[config.mk]
export PLATFORM = ihp-sg13g2
export DESIGN_NAME = uart_transmit_flat
export DESIGN_NICKNAME = d
export VERILOG_FILES = /design/src/rtl/uart_pkg.sv /design/src/rtl/uart_transmit_if.sv /design/src/rtl/uart_baud_tick.sv /design/src/rtl/uart_transmit.sv /design/src/flat_wrapper.sv
export SDC_FILE = /design/constraint.sdc
export NUM_CORES = 1
export LEC_CHECK = 0
export ABC_AREA = 1
export BUFFER_PORTS_ARGS = -buffer_cell sg13g2_buf_4
export CORE_MARGIN = 18
export CORE_UTILIZATION = 47
export CTS_BUF_LIST = sg13g2_buf_4 sg13g2_buf_8
export CTS_CLUSTER_DIAMETER = 60
export DETAILED_ROUTE_END_ITERATION = 7
export PLACE_DENSITY = 0.7
export SYNTH_ARGS = -nofsm -noshare
export SYNTH_HDL_FRONTEND = slang
export SYNTH_SLANG_ARGS = --single-unit
[constraint.sdc]
create_clock -name clk -period 1.2 [get_ports clk]
set_clock_uncertainty 0.15 [all_clocks]
set_input_delay 0.06 -clock clk [delete_from_list [all_inputs] [get_ports clk]]
set_output_delay 0.06 -clock clk [all_outputs]
set_load 0.01 [all_outputs]
[src/rtl/uart_pkg.sv]
// uart_pkg: shared types and constants for the UART transmitter
//   state_t    - transmit FSM state encoding
//   FRAME_BITS - bits per frame (start + 8 data + stop)
//   bit_cycles - clock cycles per serial bit from clock and baud rate
package uart_pkg;

    typedef enum logic [1:0] {
        IDLE,
        START,
        DATA,
        STOP
    } state_t;

    localparam int FRAME_BITS = 10;

    function automatic int bit_cycles(input int clock_freq, input int baud_rate);
        return clock_freq / baud_rate;
    endfunction

endpackage

[src/rtl/uart_transmit_if.sv]
// uart_transmit_if: byte handshake between a producer and the UART transmitter
//   DataIn      - byte offered by the producer
//   DataInValid - producer offers DataIn this cycle
//   DataInReady - transmitter can take a byte this cycle
//   master modport: producer side; slave modport: transmitter side
interface uart_transmit_if;

    logic [7:0] DataIn;
    logic       DataInValid;
    logic       DataInReady;

    modport master (output DataIn, output DataInValid, input DataInReady);
    modport slave  (input DataIn, input DataInValid, output DataInReady);

endinterface

[src/rtl/uart_baud_tick.sv]
// uart_baud_tick: bit-period counter producing a one-cycle tick per serial bit
//   clk     - system clock
//   reset_n - asynchronous active-low reset
//   clear   - restart the count from 0 on the next edge
//   tick    - high during the last cycle of each bit period
module uart_baud_tick #(
    parameter int BIT_CYCLES = 434
) (
    input  logic clk,
    input  logic reset_n,
    input  logic clear,
    output logic tick
);

    localparam int CW = $clog2(BIT_CYCLES);

    logic [CW-1:0] count;

    assign tick = count == CW'(BIT_CYCLES - 1);

    always_ff @(posedge clk or negedge reset_n) begin
        if (!reset_n) count <= '0;
        else          count <= (clear || tick) ? '0 : count + CW'(1);
    end

endmodule

[src/rtl/uart_transmit.sv]
// uart_transmit: 8N1 UART transmitter with a one-byte holding register
//   clk     - system clock
//   reset_n - asynchronous active-low reset
//   bus     - byte handshake (slave side): DataIn, DataInValid, DataInReady
//   SOut    - serial line, idle high, driven from a flop
//   Busy    - a frame is in progress or a byte is waiting in the hold register
module uart_transmit
    import uart_pkg::*;
#(
    parameter int CLOCK_FREQ = 50_000_000,
    parameter int BAUD_RATE  = 115_200
) (
    input  logic           clk,
    input  logic           reset_n,
    uart_transmit_if.slave bus,
    output logic           SOut,
    output logic           Busy
);

    localparam int BIT_CYCLES = bit_cycles(CLOCK_FREQ, BAUD_RATE);

    if (BIT_CYCLES < 2) begin : g_bad_rate
        $error("uart_transmit: CLOCK_FREQ / BAUD_RATE must be at least 2");
    end

    state_t                state;
    logic [FRAME_BITS-1:0] shift;
    logic [2:0]            idx;
    logic [7:0]            hold_data;
    logic                  hold_valid;
    logic                  tick;
    logic                  accept;
    logic                  load;

    assign bus.DataInReady = !hold_valid;
    assign accept          = bus.DataInValid && !hold_valid;
    // Hold moves to the shifter from IDLE, or straight at the end of a stop bit
    // so back-to-back frames have no idle gap.
    assign load            = hold_valid && (state == IDLE || (state == STOP && tick));
    assign Busy            = state != IDLE || hold_valid;

    uart_baud_tick #(.BIT_CYCLES(BIT_CYCLES)) u_baud_tick (
        .clk     (clk),
        .reset_n (reset_n),
        .clear   (load),
        .tick    (tick)
    );

    // The shifter always presents the current bit in shift[0]; SOut registers it
    // one cycle behind the state so the line never glitches.
    always_ff @(posedge clk or negedge reset_n) begin
        if (!reset_n) begin
            state      <= IDLE;
            shift      <= '1;
            idx        <= '0;
            hold_data  <= '0;
            hold_valid <= 1'b0;
            SOut       <= 1'b1;
        end else begin
            SOut       <= state == IDLE || shift[0];
            hold_valid <= accept || (hold_valid && !load);
            if (accept) hold_data <= bus.DataIn;
            if (load) begin
                shift <= {1'b1, hold_data, 1'b0};
                idx   <= '0;
                state <= START;
            end else if (tick && state != IDLE) begin
                shift <= {1'b1, shift[FRAME_BITS-1:1]};
                case (state)
                    START: begin
                        idx   <= '0;
                        state <= DATA;
                    end
                    DATA: begin
                        if (idx == 3'd7) state <= STOP;
                        else             idx   <= idx + 3'd1;
                    end
                    default: state <= IDLE;
                endcase
            end
        end
    end

endmodule

[src/flat_wrapper.sv]
// flat-port wrapper written by rule: the top's interface ports become plain ports
module uart_transmit_flat import uart_pkg::*;
#(
    parameter int CLOCK_FREQ = 50_000_000,
    parameter int BAUD_RATE  = 115_200
)
  (clk, reset_n, SOut, Busy, bus_DataIn, bus_DataInValid, bus_DataInReady);
  uart_transmit_if bus_i ();
  input  logic clk;
  input  logic reset_n;
  output logic SOut;
  output logic Busy;
  input wire logic [$bits(bus_i.DataIn)-1:0] bus_DataIn;
  input wire logic [$bits(bus_i.DataInValid)-1:0] bus_DataInValid;
  output wire logic [$bits(bus_i.DataInReady)-1:0] bus_DataInReady;
  assign bus_i.DataIn = bus_DataIn;
  assign bus_i.DataInValid = bus_DataInValid;
  assign bus_DataInReady = bus_i.DataInReady;
  uart_transmit #(.CLOCK_FREQ(CLOCK_FREQ), .BAUD_RATE(BAUD_RATE)) u_core (.clk(clk), .reset_n(reset_n), .bus(bus_i), .SOut(SOut), .Busy(Busy));
endmodule
# Word-level counts from Yosys, hierarchy flattened

Index checks and enable logic that the tools add are counted.

Register bits: 34
Bits of input ports: 11
Output and inout port bits: 3
Word-level logic and storage cells: 45

Add/subtract/negate cells: 2
Eq/ne operators: 7
Multiplexer cells: 11
Reductions and logical operators: 18

Operators with widths:

| cell                  | count |
|---|---|
| $mux W10              | 2 |
| $add A9 B1 Y9 const B | 1 |
| $eq A9 B9 Y1 const B  | 1 |
| $mux W3               | 3 |
| $mux W9               | 1 |
| $mux W2               | 3 |
| $pmux W3 S2           | 1 |
| $logic_and A1 B1 Y1   | 5 |
| $logic_or A1 B1 Y1    | 5 |
| $eq A2 B2 Y1 const B  | 2 |
| $pmux W2 S2           | 1 |
| $reduce_bool A2 Y1    | 2 |
| $add A3 B1 Y3 const B | 1 |
| $eq A3 B3 Y1 const B  | 1 |
| $ne A3 B1 Y1 const B  | 1 |
| $ne A3 B2 Y1 const B  | 1 |
| $reduce_and A3 Y1     | 1 |
| $reduce_bool A3 Y1    | 1 |
| $eq A2 B1 Y1 const B  | 1 |
| $logic_not A1 Y1      | 2 |
| $logic_not A2 Y1      | 1 |
| $reduce_and A2 Y1     | 1 |

# Logic depth before layout (Yosys ltp)

Gate-level depths: netlist (run 1).

Depth after elaboration: 7
Depth in mapped cells: 10
Depth with buffers taken out: 10

# Hierarchy

Synthesis (run 1) repeated with hierarchy kept, for this count alone.

Cell total of the unflattened synthesis: 171
Area total of the unflattened synthesis: 2819.6 um^2

By module, submodules not included:

| module         | instances | cells each | area each (um^2) | seq. area each (um^2) |
|---|---|---|---|---|
| uart_transmit  | 1         | 119        | 2032.1           | 1175.7 |
| uart_baud_tick | 1         | 52         | 787.4            | 440.9 |

# Worst setup path after synthesis (run 1)

No wires, ideal clock.

Path type: register to register
From: reg u_core.u_baud_tick.count[4]
To: reg u_core.shift[2]
Setup time: 0.118 ns
Data arrival time: 0.888 ns
Data required time: 0.932 ns
Setup slack: 0.045 ns
Stages on the path, launching flop included: 10
Path buffers: 1
Period minus slack after synthesis: 1.155 ns
Path through: dfrbpq_1 > nand2_2 > nor2_1 > nand3_1 > nand2_2 > nand3_1 > buf_4 > nand2b_1 > nand3_1 > nand2_1

Cells in the longest elaborated chain, start to end: 5
Elaborated cells on any way between the ends: 7
Classes of those cells: eq/ne: 1; mux: 1; reduce/logical: 5

RTL lines:

| element                                               | RTL line             | RTL |
|---|---|---|
| start: declaration                                    | uart_baud_tick.sv:17 | `logic [CW-1:0] count;` |
| start signal: assignment                              | uart_baud_tick.sv:23 | `else count <= (clear \|\| tick) ? '0 : count + CW'(1);` |
| $eq A9 B9 Y1 *                                        | uart_baud_tick.sv:19 | `assign tick = count == CW'(BIT_CYCLES - 1);` |
| $logic_and A1 B1 Y1                                   | uart_transmit.sv:39  | `assign load = hold_valid && (state == IDLE \|\| (state == STOP && tick));` |
| $logic_or A1 B1 Y1                                    | uart_transmit.sv:39  |  |
| $logic_and A1 B1 Y1                                   | uart_transmit.sv:39  |  |
| $mux W10 / $reduce_bool A2 Y1 (equally long branches) | -                    |  |
| end signal: assignment                                | uart_transmit.sv:64  | `shift <= {1'b1, hold_data, 1'b0};` |
| end signal: assignment                                | uart_transmit.sv:68  | `shift <= {1'b1, shift[FRAME_BITS-1:1]};` |
| end: declaration                                      | uart_transmit.sv:27  | `logic [FRAME_BITS-1:0] shift;` |

Mark *: on every way between the ends. The rest lies on a longest branch, timed or not.
A chain may end at the register's enable or synchronous reset.

# Worst setup path in the final report (run 1)

From: reg u_core.u_baud_tick.count[0]
To: reg u_core.u_baud_tick.count[4]

Cells in the longest elaborated chain, start to end: 6
Elaborated cells on any way between the ends: 7
Classes of those cells: add/sub: 1; eq/ne: 1; mux: 1; reduce/logical: 4

RTL lines:

| element                                               | RTL line |
|---|---|
| branches (longest 5 deep; another with $add A9 B1 Y9) | - |
| $mux W9 *                                             | uart_baud_tick.sv:23 |

Mark *: on every way between the ends.

==> qor.yml, run 1 <==
status: "finished with violations"
failed_checks: "setup timing"
final_hold_viol_count: 0
fin_crit_sh_pct: 108
fin_crit_ps: 1290
ys_ff_latch: 33
ys_seq_area_share_pct: 58.5
fill_cells: 291
drt-initial-drc-count: 45
routed_wl_mm: 4.86
insertion_delay_ps: 220
arrival_ps: 1240
vias_per_cell: 5.73
clock-sinks: 33
cts_root_buf: "buf_4"
grt_pass1_vias: 1339
grt_pass1_wl_mm: 7.73
yosys_warnings: 1
dieWidth_um: 113
taps: 0
track_usage_pct: 5.64
diodes: 0
h-tree-depth: 3
gr-total-overflow: 0
synth_area_leader_cell: "dfrbpq_1"
cp_slowest_stage_delay_ps: 200
drive_gt1_share_pct: 25.8
ios: 14
cts_tree: "done"
yosysUniqueCellTypes: 21
floorplan.initialDensity_pct: 47.9
dp_cells: 197
worst_slack_ps: -91.5
startpoint_type: "flip-flop"
antenna_found_initial: 0
drc: 0
dp_hpwl_mm: 3.35
fin_util_pct: 63.9
path_clk_slew_ps: 40
cts_buffer_depth: 2
ant_nets: 0
die_area_um2: 12700
yosysTopAreaCellShare_pct: 58.5
syn_nets: 174
worst_slew_pin_slew_ps: 228
coreArea_um2: 5770
critPathSlowestCell: "dfrbpq_1"
cp-end-kind: "flip-flop"
synth_area_um2: 2760
max_slew_margin_pct: 90.9
fin_nets: 239
power.total_mw: 2.27
setup_violations: 24
numCtsBuffers: 9
port_buffers: 13
stdcell_area_um2: 3690
holdWs_ps: 134
fanout_violations: 0
power_density_nw_per_um2: 617
critPathRequiredTime_ps: 1150
layout.cells.non_filler: 233
path_class: "reg2reg"
rsz0062_at_grt: "true"
drv_slew: 0
p_leak_nw: 155
hold_class: "reg2reg"
grt_max_degree: 9
finalSetupTns_ps: -1200
ir_drop_mv: 15.0
synth.area.top_cells: "dfrbpq_1, nand2_1, mux2_1"
wl_per_cell_um: 20.9
syn_to_final_growth_pct: 33.5
die_h_um: 113
max_freq_mhz: 774
maxCapViolCount: 0
place_ws_ps: -34.7
place_congestion: 0.476
dpl_cell_area_um2: 3120
crit_chain: "nand2_1 -> nor2_2 -> nand3_1 -> nand2_2 -> nand3_1 -> buf_1 -> buf_2 -> nand2_2 -> buf_8 -> nor3_2"
rows: 20
avgSynthCellArea_um2: 17.0
path_max_fanout: 8
syn_inst: 163
drtPass1Iterations: 4
vias: 1335
## flip-flops by register name, summed over array words and instances (netlist names)
name,flops
u_core.hold_data,8
u_core.SOut,1
u_core.idx,3
u_core.state,2
u_core.hold_valid,1
u_core.shift,9
u_core.u_baud_tick.count,9
## what timing repair did
| action | CTS | global route |
|---|---|---|
| endpoints found under the hold margin | 11 | 0 |
| gates resized for setup | 15 | 18 |
| setup endpoints to repair | 17 | 24 |
| setup buffers | 3 | 7 |
| hold buffers | 10 | 0 |
| pin swaps | 3 | 10 |
## report_power, final
group | switching, mW | total, mW | internal, mW
Combinational | 0.0416 | 0.128 | 0.0863
Sequential | 0.0395 | 1.59 | 1.55
Clock | 0.266 | 0.558 | 0.292
## critical path, delay by kind of cell (launching register included)
family,cells,cell delay [ps]
simple gates,7,520
buf+inv,3,280
flops,1,200
## cell families after synthesis
group	synth area share (%)
XOR/XNOR	0.525
AO/OA/AOI/OAI	3.35
AND/OR/NAND/NOR	28.4
multiplexers	5.25
buffers and inverters	4.01
flip-flops	58.5
## routing by layer
| layer | wire [um] | track usage (%) |
|---|---|---|
| Metal2 | 2720 | 14.8 |
| Metal3 | 1940 | 8.52 |
| Metal4 | 199 | 0.0767 |
| Metal5 | 0 | 0 |
## cell usage in the layout (no fill, tap or decap)
cell / netlist / routed
nand4_1: 7 / 7
buf_8: 0 / 2
o21ai_1: 7 / 7
xor2_1: 1 / 1
dfrbpq_2: 0 / 4
nand2b_1: 8 / 8
a22oi_1: 1 / 1
nand2_1: 30 / 26
nor2_2: 0 / 4
nand3_1: 11 / 11
a21oi_1: 2 / 2
dfrbpq_1: 33 / 29
nor3_1: 8 / 1
or2_1: 1 / 1
inv_2: 1 / 2
inv_4: 0 / 1
mux2_1: 8 / 8
nand2_2: 4 / 8
nor2b_2: 0 / 1
nor2_1: 19 / 15
buf_2: 1 / 6
and2_2: 0 / 1
dlygate4sd3_1: 0 / 10
buf_16: 0 / 1
inv_1: 12 / 17
buf_1: 2 / 25
nor2b_1: 5 / 4
nor3_2: 0 / 7
buf_4: 1 / 23
## cells in the mapped netlist (all sizes together)
cell     n
nand3   11
a21oi    2
nand2   34
a22oi    1
dfrbpq  33
and2     1
mux2     8
inv     13
nand4    7
nand2b   8
o21ai    7
nor3     8
buf      4
nor2    19
or2      1
nor2b    5
xor2     1
## path summary, 6_finish.rpt
| path | startpoint | endpoint | slack (ps) | cells past startpoint |
|---|---|---|---|---|
| worst max-delay path | u_core.u_baud_tick.count[0] | u_core.u_baud_tick.count[4] | -90 | 10 |
| worst min-delay path | u_core.shift[0] | u_core.SOut | 130 | 2 |
| worst max register to register | u_core.u_baud_tick.count[0] | u_core.u_baud_tick.count[4] | -90 | 10 |
| worst min register to register | u_core.shift[0] | u_core.SOut | 130 | 2 |
| max in group asynchronous | reset_n | u_core.u_baud_tick.count[2] | 340 | 3 |
| min in group asynchronous | reset_n | u_core.u_baud_tick.count[8] | 260 | 2 |
## layout make-up
cell class | instances | area (um^2) | area share, %
repair buffers | 58 | 695 | 18.8
inverters | 13 | 79.8 | 2.16
multi-input cells | 113 | 1120 | 30.4
clock inverters | 7 | 38.1 | 1.03
clock buffers | 9 | 131 | 3.54
flip-flops and latches | 33 | 1620 | 44.0
Power figures use the tool's default switching activity.
==> run 2, diff against run 1 <==
==> constraint.sdc (replaced) <==
create_clock -name clk -period 1.2 [get_ports clk]
set_clock_uncertainty 0.15 [all_clocks]
set_input_delay 0.3 -clock clk [delete_from_list [all_inputs] [get_ports clk]]
set_output_delay 0.3 -clock clk [all_outputs]
set_load 0.01 [all_outputs]
==> run 2 against run 1 <==
  * The run still ends with setup timing unresolved
  * Routed wire length up 0.93%
  * Die area unchanged
  * Count of clock-buffer cells in the layout did not move
  * Sequential power is essentially flat
  * Clock power increased by 1%
  * Non-clock buffer count is 9 lower
  * Maximum frequency increased by 1.1%
  * Cell count decreased by 3.9%
  * Register-to-register slack about the same
  * Flip-flop and latch count stayed put
  * Setup slack improved by 14 ps
  * Largest power group unchanged
==> qor.yml, run 2 (synthesized netlist as in run 1, its figures left out) <==
status: "finished with violations"
failed_checks: "setup timing"
drc: 0  # unchanged
worst_slack_ps: -78.0  # +13.5 ps
gr-total-overflow: 0  # unchanged
vias_per_cell: 5.70  # -0.58%
rsz0062_at_grt: "true"
cp-end-kind: "flip-flop"
insertion_delay_ps: 220  # about the same
drtPass1Iterations: 4  # unchanged
die_h_um: 113  # unchanged
ir_drop_mv: 3.84  # -74%
startpoint_type: "flip-flop"
p_seq_share_pct: 70.3  # +0.4 points
final_hold_viol_count: 0  # unchanged
coreArea_um2: 5770  # unchanged
maxCapViolCount: 0  # unchanged
worst_slew_pin_slew_ps: 179  # -48.9 ps
power.internal_mw: 1.91  # -0.76%
fin_util_pct: 61.5  # -2.5 points
grt_pass1_wl_mm: 7.57  # -2.1%
fin_crit_sh_pct: 106  # -1.1 points
grt_max_degree: 9  # unchanged
postCtsHoldBufs: 0  # -10
p_switching_mw: 0.344  # -1.0%
wl_per_cell_um: 21.9  # +5.0%
place_congestion: 0.477  # +0.19%
layout.cells.non_filler: 224  # -3.9%
taps: 0  # unchanged
cts_tree: "done"
arrival_ps: 1230  # about the same
max_freq_mhz: 783  # +1.1%
place_ws_ps: -36.8  # -2.02 ps
die_area_um2: 12700  # unchanged
reg2reg_slack_ps: -80  # about the same
dieWidth_um: 113  # unchanged
fin_crit_ps: 1280  # -13.5 ps
routed_wl_mm: 4.91  # +0.93%
cts_root_buf: "buf_4"
whs_path_depth: 2  # unchanged
max_slew_margin_pct: 92.8  # +2.0 points
syn_to_final_growth_pct: 28.4
path_max_fanout: 4  # -4
ios: 14  # unchanged
antenna_found_initial: 0  # unchanged
hold_class: "in2reg"
switching_share_pct: 15.2  # -0.035 points
largestRegisters: "u_core.shift: 9 flops, u_core.u_baud_tick.count: 9 flops, u_core.hold_data: 8 flops"
holdWs_ps: 121  # -12.6 ps
drive_gt1_share_pct: 29.5  # +3.7 points
cts_buffer_depth: 2  # unchanged
ant_nets: 0  # unchanged
fin_nets: 230  # -3.8%
p_clk_share_pct: 25.0  # +0.5 points
layout_common_cells: "dfrbpq_1, buf_1, nand2_1"
numCtsBuffers: 9  # unchanged
dp_cells: 198  # +0.51%
track_usage_pct: 5.53  # -0.11 points
drt-initial-drc-count: 55  # +22%
setup_violations: 19  # -21%
clock-sinks: 33  # unchanged
drv_slew: 0  # unchanged
path_class: "reg2reg"
grt_pass1_vias: 1250  # -6.6%
rr_worst_depth: 9  # -1
diodes: 0  # unchanged
cp_slowest_stage_delay_ps: 200  # about the same
critPathSlowestCell: "dfrbpq_1"
crit_chain: "nor2_1 -> nand3_1 -> buf_1 -> nand2b_1 -> nand2_2 -> buf_1 -> nor2_2 -> o21ai_1 -> nand2_1"
critPathRequiredTime_ps: 1150  # about the same
h-tree-depth: 3  # unchanged
port_buffers: 13  # unchanged
floorplan.initialDensity_pct: 47.9  # unchanged
vias: 1276  # -4.4%
fanout_violations: 0  # unchanged
combPwrFrac_pct: 4.7  # -0.9 points
layout_commonest_cell: "dfrbpq_1"
critPathMostFrequentCell: "buf_1"
p_leak_nw: 162  # +4.4%
rows: 20  # unchanged
dp_hpwl_mm: 3.38  # +0.92%
power.total_mw: 2.26  # -0.80%
path_clk_slew_ps: 40  # about the same
power_density_nw_per_um2: 636  # +3.2%
## run 2: worst max-delay path: cells and delay by family, from the launching register on
| family | cells | cell delay [ps] |
|---|---|---|
| compound gates | 1 | 90 |
| buf+inv | 2 | 200 |
| simple gates | 6 | 520 |
| flops | 1 | 200 |
## run 2: stage by stage
step | cell area [um^2] | setup TNS [ps]
6_report | 3550 | -774
5_1_grt | 3550 | -2670
4_1_cts | 3380 | -64.5
3_5_place_dp | 3150 | -336
3_3_place_gp | 3150 | 0
2_1_floorplan | 2760 | 0
## run 2: path summary, 6_finish.rpt
check                                            start                           to
min reg2reg                        u_core.hold_data[7]              u_core.shift[8]
min in group asynchronous                      reset_n  u_core.u_baud_tick.count[8]
max in group asynchronous                      reset_n  u_core.u_baud_tick.count[2]
max                        u_core.u_baud_tick.count[6]              u_core.state[0]
max reg2reg                u_core.u_baud_tick.count[6]              u_core.state[0]
min                                      bus_DataIn[3]          u_core.hold_data[3]
## run 2: what timing repair did
action,CTS,global route
setup endpoints to repair,18,25
cloned,0,0
pin swaps,1,8
resized for setup,13,23
setup buffers,3,7
## run 2: cell type report
cell class,count,area (um^2)
inverter,13,81.6
fill,294,2220
clock buffer,9,131
clock inverter,7,38.1
sequential,33,1630
multi-input combinational,113,1120
timing repair buffer,49,548
## run 2: metal layers
metal / routed length [um] / vias up / part of all wire (%) / track usage (%)
Metal1: - / 680 / - / -
Metal2: 2770 / 555 / 56 / 15.1
Metal3: 1960 / 41 / 40 / 7.94
Metal4: 177 / 0 / 3.6 / 0
Metal5: 0 / - / 0 / 0
## run 2: power groups by stage
stage	clock, mW	combinational [mW]	sequential, mW
6_report	0.564	0.105	1.59
3_3_place_gp	0	0.104	1.60
4_1_cts	0.579	0.107	1.59
2_1_floorplan	0	0.0622	1.59
3_5_place_dp	0	0.105	1.60
5_1_grt	0.633	0.115	1.60
==> run 3, diff against run 2 <==
- CORE_ASPECT_RATIO: default -> 1.25
- CORE_MARGIN: 18 -> default
==> run 3 against run 2 <==
  * The run still ends with setup timing unresolved
  * Register-to-register slack better by 30 ps
  * Via count down 2.3%
  * Cell count up 1.3%
  * First-iteration DRC count up 13%
  * Flip-flop and latch count unchanged
  * Maximum frequency up 2.6%
  * Clock power down 2%
  * Combinational power about the same
  * Critical endpoint is now u_core.idx[0]
  * Largest power group unchanged
  * Highest routed layer unchanged
==> qor.yml, run 3 (synthesized netlist as in run 1, its figures left out) <==
vias_per_cell: 5.49  # -3.6%
grt_max_degree: 9  # unchanged
failed_checks: "setup timing"
wl_per_cell_um: 20.3  # -7.3%
port_buffers: 13  # unchanged
cts_buffer_depth: 2  # unchanged
ir_drop_mv: 17.9  # +370%
stdcell_area_um2: 3610  # +1.6%
rr_startpoint: "u_core.u_baud_tick.count[5]"
fill_cells: 276  # -6.1%
track_usage_pct: 5.32  # -0.21 points
switching_share_pct: 14.8  # -0.40 points
h-tree-depth: 3  # unchanged
power.internal_mw: 1.91  # about the same
antenna_found_initial: 0  # unchanged
crit_chain: "nand2_2 -> nor2_2 -> nand3_1 -> buf_2 -> nand2b_1 -> nand2_2 -> nor2b_2 -> nand2_2 -> nor2b_1 -> nor2_2"
layout.cells.non_filler: 227  # +1.3%
floorplan.initialDensity_pct: 48.8  # +0.86 points
p_switching_mw: 0.333  # -3.2%
rows: 22  # +10%
wl_metal3_mm: 1.65  # -16%
p_leak_nw: 154  # -4.6%
taps: 0  # unchanged
layout_common_cells: "buf_1, dfrbpq_1, buf_4"
largestRegisters: "u_core.shift: 9 flops, u_core.u_baud_tick.count: 9 flops, u_core.hold_data: 8 flops"
drtPass1Iterations: 4  # unchanged
worst_slack_ps: -45.8  # +32.1 ps
layout_commonest_cell: "buf_1"
ios: 14  # unchanged
critPathRequiredTime_ps: 1150  # about the same
setup_violations: 13  # -6
place_congestion: 0.471  # -1.3%
drt-metal2-wl_mm: 2.86  # +3.2%
p_clk_share_pct: 24.6  # -0.4 points
final_hold_viol_count: 0  # unchanged
cts_tree: "done"
holdWs_ps: 110  # -11.2 ps
vias: 1247  # -2.3%
path_max_fanout: 5  # +1
routed_wl_mm: 4.61  # -6.1%
grt-busiest-layer: "Metal2"
max_freq_mhz: 803  # +2.6%
wl_metal4_um: 105  # -41%
grt_pass1_wl_mm: 7.29  # -3.6%
insertion_delay_ps: 210  # about the same
p_seq_share_pct: 70.6  # +0.3 points
fanout_violations: 0  # unchanged
postCtsHoldBufs: 0  # unchanged
dp_hpwl_mm: 3.27  # -3.4%
dp_cells: 200  # +1.0%
grt_use_metal3_pct: 7.62  # -0.32 points
cp-startpoint: "u_core.u_baud_tick.count[5]"
cts_root_buf: "buf_4"
die_h_um: 121  # +7.1%
gr-total-overflow: 0  # unchanged
fin_crit_sh_pct: 104  # -2.7 points
arrival_ps: 1200  # -30 ps
power_density_nw_per_um2: 622  # -2.1%
ant_nets: 0  # unchanged
die_area_um2: 12500  # -1.5%
critPathMostFrequentCell: "nand2_2"
grt_pass1_vias: 1314  # +5.1%
hp-start: "bus_DataInValid"
startpoint_type: "flip-flop"
dpl_cell_area_um2: 3160  # +0.40%
max_slew_margin_pct: 91.7  # -1.2 points
grt_use_metal4_pct: 0  # unchanged
path_class: "reg2reg"
worst_slew_pin_slew_ps: 209  # +29.1 ps
seqCellArea_um2: 1630  # -0.11%
path_clk_slew_ps: 40  # about the same
coreArea_um2: 5670  # -1.8%
status: "finished with violations"
rsz0062_at_grt: "true"
syn_to_final_growth_pct: 30.5
multi_input_area_um2: 1150  # +2.9%
numCtsBuffers: 9  # unchanged
combPwrFrac_pct: 4.8  # about the same
fin_crit_ps: 1250  # -32.1 ps
metal2_usage_pct: 14.7  # -0.40 points
cp_slowest_stage_delay_ps: 190  # about the same
drt-initial-drc-count: 62  # +13%
clock-sinks: 33  # unchanged
fin_util_pct: 63.6  # +2.1 points
diodes: 0  # unchanged
hold_class: "in2reg"
dieWidth_um: 104  # -8.1%
maxCapViolCount: 0  # unchanged
fin_nets: 233  # +1.3%
cp-end-kind: "flip-flop"
drc: 0  # unchanged
critPathSlowestCell: "dfrbpq_2"
drive_gt1_share_pct: 31.7  # +2.3 points
drv_slew: 0  # unchanged
==> run 3: changes by cell type in the layout (fill, tap and decap cells not counted), moves of 2 or more <==
cell / before / now
buf_1: 25 / 28
nand2_2: 10 / 12
nor2_2: 6 / 9
nand2_1: 24 / 22
buf_8: 5 / 3
nor2_1: 13 / 10
==> run 3: through the flow <==
step	power, mW	setup slack, ps	TNS, ps
2_1_floorplan	1.65	44.9	0
3_3_place_gp	1.70	-3.91	-3.91
3_5_place_dp	1.71	-32.5	-130
4_1_cts	2.26	-16.5	-137
5_1_grt	2.32	-118	-1510
6_report	2.24	-45.8	-320
==> run 3: layer usage <==
metal,part of all wire [%],up-vias
Metal1,-,689
Metal2,62,532
Metal3,36,26
Metal4,2.3,0
Metal5,0,-
==> run 3: critical path: cells and delay by family, from the launching register on <==
family / cells / cell delay (ps)
DFF: 1 / 190
and+or+nand+nor: 9 / 680
buffers and inverters: 1 / 110
==> run 3: worst paths after layout <==
| path | slack, ps | cells past startpoint | end |
|---|---|---|---|
| max | -50 | 10 | u_core.idx[0] |
| min | 110 | 3 | u_core.hold_valid |
| min reg2reg | 130 | 1 | u_core.shift[8] |
| max in group asynchronous | 490 | 2 | u_core.hold_data[6] |
| max reg2reg | -50 | 10 | u_core.idx[0] |
| min in group asynchronous | 140 | 1 | u_core.hold_valid |
==> run 3: cell type report <==
type / instances / share of cell area, %
sequential: 33 / 45.1
multi-input combinational: 113 / 32.0
timing repair buffer: 52 / 16.0
clock buffer: 9 / 3.62
inverter: 13 / 2.21
clock inverter: 7 / 1.06
==> run 3: repair_timing <==
action | in CTS | in global routing
cloned | 0 | 0
setup buffers | 7 | 5
setup endpoints to repair | 19 | 25
pin swaps | 3 | 15
gates resized for setup | 7 | 36
==> run 3: power groups by stage <==
stage / Sequential (mW) / Combinational, mW / Clock, mW
global route: 1.59 / 0.117 / 0.610
CTS: 1.58 / 0.109 / 0.564
finish: 1.58 / 0.107 / 0.552
detailed placement: 1.60 / 0.107 / 0
floorplan: 1.59 / 0.0622 / 0
global placement: 1.60 / 0.104 / 0
